`src/rtl/axi_read_arbiter.sv`:
```
// axi_read_arbiter: shares one AXI read channel between I$ and D$.
// Round-robin on ties; i_flush drains an abandoned I$ burst.
module axi_read_arbiter #(
  parameter int ADDR_W = 64,
  parameter int DATA_W = 64
) (
  input  logic              clk,
  input  logic              reset,
  input  logic              i_arvalid,
  input  logic [ADDR_W-1:0] i_araddr,
  input  logic [7:0]        i_arlen,
  input  logic [2:0]        i_arsize,
  input  logic [1:0]        i_arburst,
  output logic              i_arready,
  output logic              i_rvalid,
  output logic              i_rlast,
  output logic [DATA_W-1:0] i_rdata,
  input  logic              i_rready,
  input  logic              i_flush,
  input  logic              d_arvalid,
  input  logic [ADDR_W-1:0] d_araddr,
  input  logic [7:0]        d_arlen,
  input  logic [2:0]        d_arsize,
  input  logic [1:0]        d_arburst,
  output logic              d_arready,
  output logic              d_rvalid,
  output logic              d_rlast,
  output logic [DATA_W-1:0] d_rdata,
  input  logic              d_rready,
  output logic              m_axi_arvalid,
  output logic [ADDR_W-1:0] m_axi_araddr,
  output logic [7:0]        m_axi_arlen,
  output logic [2:0]        m_axi_arsize,
  output logic [1:0]        m_axi_arburst,
  input  logic              m_axi_arready,
  input  logic              m_axi_rvalid,
  input  logic              m_axi_rlast,
  input  logic [DATA_W-1:0] m_axi_rdata,
  output logic              m_axi_rready,
  output logic              i_busy,
  output logic              d_busy
);

  typedef enum logic [1:0] {IDLE, ADDR, DATA} state_t;

  state_t            state;
  logic              owner_d;
  logic              last_d;
  logic              drop;
  logic [ADDR_W-1:0] addr_q;
  logic [7:0]        len_q;
  logic [2:0]        size_q;
  logic [1:0]        burst_q;

  logic grant;
  logic pick_d;
  logic in_data;
  logic to_i;
  logic to_d;
  logic last_beat;

  // pick_d: D wins alone, or on a tie when I was granted last
  always_comb begin
    grant  = (state == IDLE) && (i_arvalid || d_arvalid);
    pick_d = d_arvalid && (!i_arvalid || !last_d);
  end

  assign i_arready = grant && !pick_d;
  assign d_arready = grant && pick_d;

  assign in_data = (state == DATA);
  assign to_i    = in_data && !owner_d && !drop;
  assign to_d    = in_data && owner_d;

  assign i_busy = (state != IDLE) && !owner_d;
  assign d_busy = (state != IDLE) && owner_d;

  assign m_axi_arvalid = (state == ADDR);
  assign m_axi_araddr  = addr_q;
  assign m_axi_arlen   = len_q;
  assign m_axi_arsize  = size_q;
  assign m_axi_arburst = burst_q;

  assign m_axi_rready = in_data &&
                        (owner_d ? d_rready : (drop || i_rready));

  assign i_rvalid = to_i && m_axi_rvalid;
  assign i_rlast  = to_i && m_axi_rlast;
  assign i_rdata  = m_axi_rdata;
  assign d_rvalid = to_d && m_axi_rvalid;
  assign d_rlast  = to_d && m_axi_rlast;
  assign d_rdata  = m_axi_rdata;

  assign last_beat = in_data && m_axi_rvalid &&
                     m_axi_rready && m_axi_rlast;

  always_ff @(posedge clk) begin
    if (reset) begin
      state   <= IDLE;
      owner_d <= 1'b0;
      last_d  <= 1'b1;
      drop    <= 1'b0;
      addr_q  <= '0;
      len_q   <= '0;
      size_q  <= '0;
      burst_q <= '0;
    end else begin
      unique case (state)
        IDLE: begin
          if (grant) begin
            state   <= ADDR;
            owner_d <= pick_d;
            last_d  <= pick_d;
            if (pick_d) begin
              addr_q  <= d_araddr;
              len_q   <= d_arlen;
              size_q  <= d_arsize;
              burst_q <= d_arburst;
            end else begin
              addr_q  <= i_araddr;
              len_q   <= i_arlen;
              size_q  <= i_arsize;
              burst_q <= i_arburst;
            end
          end
        end
        ADDR: begin
          if (m_axi_arready) state <= DATA;
        end
        DATA: begin
          if (last_beat) state <= IDLE;
        end
        default: state <= IDLE;
      endcase
      if (last_beat) drop <= 1'b0;
      else if (i_busy && i_flush) drop <= 1'b1;
    end
  end

endmodule

```
`config.mk`:
```
export PLATFORM = asap7
export DESIGN_NAME = axi_read_arbiter
export DESIGN_NICKNAME = d
export VERILOG_FILES = /design/src/rtl/axi_read_arbiter.sv
export SDC_FILE = /design/constraint.sdc
export NUM_CORES = 1
export LEC_CHECK = 0
export ABC_AREA = 1
export BUFFER_PORTS_ARGS = -buffer_cell BUFx4_ASAP7_75t_R
export CAP_MARGIN = 20
export CORE_ASPECT_RATIO = 0.5
export CORE_MARGIN = 2
export CORE_UTILIZATION = 49
export CORNER = BC
export CTS_CLUSTER_DIAMETER = 10
export DETAILED_ROUTE_END_ITERATION = 16
export GPL_TIMING_DRIVEN = 0
export HOLD_SLACK_MARGIN = 10.0
export PLACE_DENSITY = 0.88
export SLEW_MARGIN = 0
export SYNTH_ARGS = -nofsm -noshare
export SYNTH_HDL_FRONTEND = slang
export SYNTH_SLANG_ARGS = --single-unit
```
`constraint.sdc`:
```
# times in ps, capacitances in fF
create_clock -name clk -period 515 [get_ports clk]
set_input_delay 51.5 -clock clk [delete_from_list [all_inputs] [get_ports clk]]
set_output_delay 51.5 -clock clk [all_outputs]
set_load 10 [all_outputs]
```
==> summary.md, run 1 <==
| Metric | Value |
|---|---|
| Outcome | `complete, no violations` |
| Synth cell count leaders | `INVx1, BUFx2, AOI21x1, NOR2x1` |
| TNS Setup | `0 ps` |
| Max Clock Freq | `3370 MHz` |
| GPL Wtd Cong | `0.611` |
| Syn avg cell area | `between 0.09 and 0.1 um2` |
| Max_cap viols | `0` |
| Sw Ratio | `43.7%` |
| Die W | `between 20 and 25 um` |
| R2R Setup Slk | `325 ps` |
| Critical Path AT | `245 ps` |
| Clock share of power | `16.8%` |
| Routed wire length on M3 | `approximately 1300 um` |
| M3 Use GR | `21.0%` |
| Library cells used by synthesis | `18` |
| Share of layout cells above drive strength 1 | `43.9%` |
| RSZ-0062 raised after global routing | `no` |
| Worst-Skew Late Latency | `47 ps` |
| M2 global-route usage | `approximately 17%` |
| Total number of vias | `8291` |
| Crit Path Category | `reg2out` |
| Final net count | `1537` |
| Setup Skew | `2.22 ps` |
| Area grow syn2layout | `45.9%` |
| CP Max Fanout | `10` |
| Minimum clock period | `297 ps` |
| Largest net degree at the start of global routing | `13` |
| All-Layer GR Usage | `11.2%` |
| Port buffer count | `~380` |
| Row cnt | `35` |
| Pins Over Slew Limit | `0` |
| Worst Max-Slew Pin Slew | `about 56 ps` |
| Top cells by area, synth | `DFFHQNx1, AOI21x1, BUFx2, INVx1, OAI21x1` |
| CP Capture Type | `output port` |
| Clock Tree Buf Depth | `2` |
| Comb pwr share | `53.7%` |
| First-pass DRT Iterations | `4` |
| Fraction of registers with async set/reset | `0%` |
| First-pass GRT wire length | `4460 um` |
| # fillers | `981` |
| M2 WL | `806 um` |
| Htree depth | `3` |
| Die area | `319 um2` |
| Final critical-path share of the clock period | `57.6%` |
| Number of buffers created by CTS | `9` |
| Layer with the highest usage | `M3` |
| Antenna Cells | `0` |
| Core area | `roughly 180 um2` |
| Die Height | `13.7 um` |
| # hold bufs at CTS | `0` |
| Slew HR | `82.6%` |
| ANT nets after route | `0` |
| Worst endpoint required time | `464 ps` |
| Setup bufs post-CTS | `0` |
| Count leader, synth | `INVx1` |
| Endpoints failing setup | `0` |
| Cell taking the most area after synthesis | `DFFHQNx1` |
| Register area share after synthesis | `about a quarter` |
| Global route total overflow | `0` |
| Final HPWL from detailed placement | `2730 um` |
| DRT iter0 DRCs | `75` |
| Maximum VDD drop | `0.00229 V` |
| Cell Pwr Density | `7150 nW/um2` |
| Synth Net Count | `roughly 1200` |
| Hold Crit Class | `in2reg` |
| Initial Util | `just over 50%` |
| CTS tree | `done` |
| Worst-path clk slew | `between 15 and 20 ps` |
| Routed vias/inst | `6.00` |
| IO Count | `443` |
| M4 Wirelength | `514 um` |
| Synth Warn # | `1` |
| Syn Std Cell Area | `91.7 um2` |
| Hold Vio Cnt, Final | `0` |
| Synth top area share | `26.1%` |
| Number of global-route vias before repair | `8417` |
| Pleak | `between 70 and 80 nW` |
| Number of cells upsized or downsized after cts | `0` |
| Mapped Cells | `922` |
| Psw | `0.418 mW` |
| Power after layout | `0.956 mW` |
| Number of synthesized register bits | `82` |
| M4 GRT Util | `9.31%` |
| # clock sinks | `between 80 and 90` |
| Post-Route WL | `just over 3000 um` |
| Internal power | `0.538 mW` |
| Wire per inst | `2.20 um` |
| Ys flop type | `DFFHQNx1` |
| Sequential power share | `29.4%` |
| DRC | `0` |
| CTS root buf | `BUFx4` |
| Worst setup SP type | `register` |
path summary, 6_finish.rpt:
kind,startpoint,to,cells after the start
max,state[0]$_SDFFE_PP0P_,i_arready,7
min reg2reg,m_axi_araddr[29]$_SDFFE_PP0P_,m_axi_araddr[29]$_SDFFE_PP0P_,3
min,i_flush,drop$_SDFFE_PP0P_,3
max reg2reg,state[0]$_SDFFE_PP0P_,m_axi_araddr[14]$_SDFFE_PP0P_,8
critical path, stage by stage, from the launching register on:
cell      delay [ps]
DFFHQNx1          48
NAND2x1           22
NOR2x1            14
BUFx4f            19
BUFx6f            20
BUFx4f            23
AND2x2            20
BUFx4             24
placed cells by master, fill, tap and decap left out, types with 3 or more instances in the layout:
master	n
NAND2x1	82
INVx1	242
NOR2x1	83
BUFx4f	4
BUFx3	6
BUFx6f	3
DFFHQNx1	82
BUFx4	385
OAI21x1	81
BUFx2	168
AOI21x1	158
AND2x2	5
power groups by stage:
stage	Combinational, mW	Sequential, mW	Clock, mW
2_1_floorplan	0.368	0.290	0
3_5_place_dp	0.516	0.291	0
3_3_place_gp	0.513	0.290	0
5_1_grt	0.531	0.282	0.168
4_1_cts	0.517	0.282	0.163
6_report	0.514	0.281	0.161
kinds of logic after synthesis:
kind of cell | count (synthesis) | synth area share, %
buffers and inverters | 422 | 26.3
AO/OA/AOI/OAI | 240 | 30.5
AND/OR/NAND/NOR | 178 | 17.2
flip-flops | 82 | 26.1
per-layer routing:
metal,vias to the layer above,part of all wire (%)
M1,3368,-
M2,3982,27
M3,602,42
M4,315,17
M5,12,15
M6,12,0
M7,-,0
layout make-up:
class | instances | area [um2] | share of cell area (%)
timing repair buffer | 376 | 38.4 | 28.7
buffer | 179 | 13.4 | 10.0
sequential | 82 | 23.9 | 17.9
clock inverter | 1 | 0.0729 | 0.0545
multi-input combinational | 418 | 43.7 | 32.7
clock buffer | 13 | 1.62 | 1.21
inverter | 243 | 10.7 | 7.96
tap | 70 | 2.04 | 1.53
stage by stage:
| step | setup slack, ps | area [um2] | util [%] | cells | hold slack, ps |
|---|---|---|---|---|---|
| floorplan | 289 | 91.7 | - | 922 | 51.8 |
| global placement | 262 | 132 | 72.5 | 1368 | 47.9 |
| detailed placement | 261 | 132 | 72.5 | 1368 | 48.1 |
| CTS | 220 | 134 | 73.5 | 1382 | 24.3 |
| global route | 211 | 134 | 73.5 | 1382 | 23.7 |
| finish | 218 | 134 | 73.5 | 1382 | 24.8 |
state kept, by name, summed over array words and instances (netlist names):
signal and count:
owner_d 1, last_d 1, m_axi_araddr 64, m_axi_arlen 8
m_axi_arburst 2, drop 1, m_axi_arsize 3, state 2
Power figures use the tool's default switching activity.
==> run 2: changes to the inputs <==
--- a/config.mk
+++ b/config.mk
@@ -10,13 +10,13 @@
 export CAP_MARGIN = 20
 export CORE_ASPECT_RATIO = 0.5
 export CORE_MARGIN = 2
-export CORE_UTILIZATION = 49
+export CORE_UTILIZATION = 41
 export CORNER = BC
 export CTS_CLUSTER_DIAMETER = 10
 export DETAILED_ROUTE_END_ITERATION = 16
 export GPL_TIMING_DRIVEN = 0
 export HOLD_SLACK_MARGIN = 10.0
-export PLACE_DENSITY = 0.88
+export PLACE_DENSITY = 0.79
 export SLEW_MARGIN = 0
 export SYNTH_ARGS = -nofsm -noshare
 export SYNTH_HDL_FRONTEND = slang
==> constraint.sdc (replaced) <==
# times in ps, capacitances in fF
create_clock -name clk -period 243 [get_ports clk]
set_input_delay 24.3 -clock clk [delete_from_list [all_inputs] [get_ports clk]]
set_output_delay 24.3 -clock clk [all_outputs]
set_load 10 [all_outputs]
==> summary.md, run 2 (synthesis gave the netlist of run 1 again) <==
| Metric | Value |
|---|---|
| Final HPWL from detailed placement | `2740 um (+0.61%)` |
| Power after layout | `2.08 mW (+120%)` |
| Design area | `145 um2 (+8.2%)` |
| Clock share of power | `15.0% (-1.8 points)` |
| Hold Vio Cnt, Final | `0 (unchanged)` |
| Worst-Skew Late Latency | `47 ps (about the same)` |
| Reg-to-reg startpoint | `last_d$_SDFFE_PP1P_` |
| Most common cell after layout, fill and taps aside | `BUFx4` |
| Port buffer count | `376 (unchanged)` |
| Reg2reg path depth | `8 (unchanged)` |
| Core area | `216 um2 (+19%)` |
| Worst-path clk slew | `19 ps (about the same)` |
| Crit Path Category | `reg2out` |
| Row cnt | `38 (+8.6%)` |
| Outcome | `complete, no violations` |
| Worst Max-Slew Pin Slew | `57.8 ps (+2.01 ps)` |
| Endpoints failing setup | `0 (unchanged)` |
| Number of global-route vias before repair | `9004 (+7.0%)` |
| Worst Setup EP | `i_arready` |
| Max_cap viols | `0 (unchanged)` |
| Max Clock Freq | `around 4300 MHz` |
| Largest register FFs | `64 (unchanged)` |
| CTS root buf | `BUFx4` |
| Htree depth | `3 (unchanged)` |
| Setup Skew | `2.59 ps (+0.368 ps)` |
| Minimum clock period | `230 ps` |
| CP Capture Type | `output port` |
| Share of layout cells above drive strength 1 | `49.7% (+5.8 points)` |
| First-pass DRT Iterations | `4 (unchanged)` |
| Cells after DPL | `1374 (+0.44%)` |
| # clock sinks | `82 (unchanged)` |
| CP Max Fanout | `10 (unchanged)` |
| Sw Ratio | `43.7% (about the same)` |
| Total number of vias | `8972 (+8.2%)` |
| Maximum VDD drop | `0.00520 V (+130%)` |
| Antenna Cells | `0 (unchanged)` |
| Post-Route WL | `3210 um (+5.5%)` |
| DRC | `0 (unchanged)` |
| IO Count | `443 (unchanged)` |
| Critical R2R Capture | `m_axi_arlen[2]$_SDFFE_PP0P_` |
| CP Cell Sequence | `OAI21x1 > BUFx4f > BUFx3 > AND2x2 > BUFx4` |
| First-pass GRT wire length | `4840 um (+8.6%)` |
| Fin cells | `1540 (+11%)` |
| Comb pwr share | `56.3% (+2.6 points)` |
| CP startpoint | `last_d$_SDFFE_PP1P_` |
| Pins Over Slew Limit | `0 (unchanged)` |
| CP max-delay cell | `DFFHQNx1` |
| R2R Setup Slk | `43 ps (-282 ps)` |
| Cell Pwr Density | `14400 nW/um2 (+100%)` |
| Psw | `0.910 mW (+120%)` |
| Final net count | `1688 (+9.8%)` |
| Clock Tree Buf Depth | `2 (unchanged)` |
| Crit-path max cell delay | `43 ps (-6 ps)` |
| CTS tree | `done` |
| Pleak | `86.4 nW (+10%)` |
| Commonest non-fill, non-tap cells in the layout | `BUFx4, BUFx2, INVx1` |
| Largest net degree at the start of global routing | `20 (+7)` |
| Worst setup SP type | `register` |
| Routed vias/inst | `5.83 (-2.9%)` |
| RSZ-0062 raised after global routing | `no` |
| Sequential power share | `28.6% (-0.8 points)` |
| TNS Setup | `0 ps (unchanged)` |
| Instance area at placement | `132 um2 (+0.13%)` |
| Area grow syn2layout | `57.9%` |
| Wire per inst | `2.08 um (-5.3%)` |
| Die W | `25.2 um (+7.7%)` |
| DRT iter0 DRCs | `80 (+6.7%)` |
| Die area | `367 um2 (+15%)` |
| Number of buffers created by CTS | `9 (unchanged)` |
| Internal power | `1.17 mW (+120%)` |
| GPL Wtd Cong | `0.574 (-6.2%)` |
| Global route total overflow | `0 (unchanged)` |
| Hold Crit Class | `in2reg` |
| All-Layer GR Usage | `10.3% (-0.87 points)` |
| ANT nets after route | `0 (unchanged)` |
| Slew HR | `81.9% (-0.63 points)` |
| Initial Util | `42.4% (-7.9 points)` |
| Critical Path AT | `206 ps (-39 ps)` |
| Die Height | `14.6 um (+6.6%)` |
| Worst endpoint required time | `219 ps (-245 ps)` |
| Final critical-path share of the clock period | `94.8%` |
[run 2: cell types whose count changed in the layout (fill, tap and decap cells not counted), sizes merged]
cell,before,now
BUF,568,719
INV,244,245
[run 2: per-layer routing]
| layer | wire, um | GRT usage, % |
|---|---|---|
| M7 | 0 | 0 |
| M3 | 1550 | 22.3 |
| M5 | 461 | 7.34 |
| M6 | 0 | 0 |
| M4 | 352 | 5.85 |
| M2 | 844 | 15.3 |
[run 2: worst min-delay path by stage]
| stage | to | slack, ps | startpoint | cells after the start |
|---|---|---|---|---|
| after global routing | m_axi_arburst[1]$_SDFFE_PP0P_ | 10 | d_arburst[1] | 5 |
| after detailed placement | drop$_SDFFE_PP0P_ | 48 | i_flush | 3 |
| after floorplan | drop$_SDFFE_PP0P_ | 29 | i_flush | 2 |
| after global placement | drop$_SDFFE_PP0P_ | 48 | i_flush | 3 |
| after CTS | m_axi_arburst[1]$_SDFFE_PP0P_ | 10 | d_arburst[1] | 5 |
| final | m_axi_araddr[9]$_SDFFE_PP0P_ | 11 | d_araddr[9] | 5 |
[run 2: critical path: cells and delay by family (launching register included)]
| family | cells | cell delay, ps |
|---|---|---|
| AOI/OAI and AO/OA | 1 | 18 |
| and+or+nand+nor | 1 | 19 |
| buffers and inverters | 3 | 73 |
| DFF | 1 | 43 |
[run 2: metrics by stage]
stage               utilization, %  hold WS [ps]  setup WS, ps
finish                        67.0          11.4          12.7
global route                  67.0          10.1          3.95
CTS                           66.7          10.0         0.995
detailed placement            61.2          47.6          28.0
global placement              61.2          47.6          29.6
floorplan                        -          29.1          54.3
[run 2: power groups by stage]
stage | clock network [mW] | logic [mW] | registers [mW]
floorplan | 0 | 0.780 | 0.614
global placement | 0 | 1.09 | 0.615
detailed placement | 0 | 1.09 | 0.616
CTS | 0.318 | 1.17 | 0.596
global route | 0.333 | 1.21 | 0.597
finish | 0.313 | 1.17 | 0.596
[run 2: layout make-up]
type                            instances  area, um2
Buffer                                177       13.2
Inverter                              243       10.7
Clock buffer                           13       1.37
Sequential cell                        82       23.9
Fill cell                            1136       71.2
Multi-Input combinational cell        418       43.7
Clock inverter                          2      0.146
Tap cell                               76       2.22
Timing Repair Buffer                  529       49.6
[run 2: what timing repair did]
| item | 4_1_cts | 5_1_grt |
|---|---|---|
| pin swaps | 2 | 1 |
| resized for setup | 1 | 2 |
| setup buffers | 3 | 2 |
| hold endpoints to repair | 80 | 8 |
| endpoints found under the setup margin | 1 | 1 |
| hold buffers | 140 | 8 |
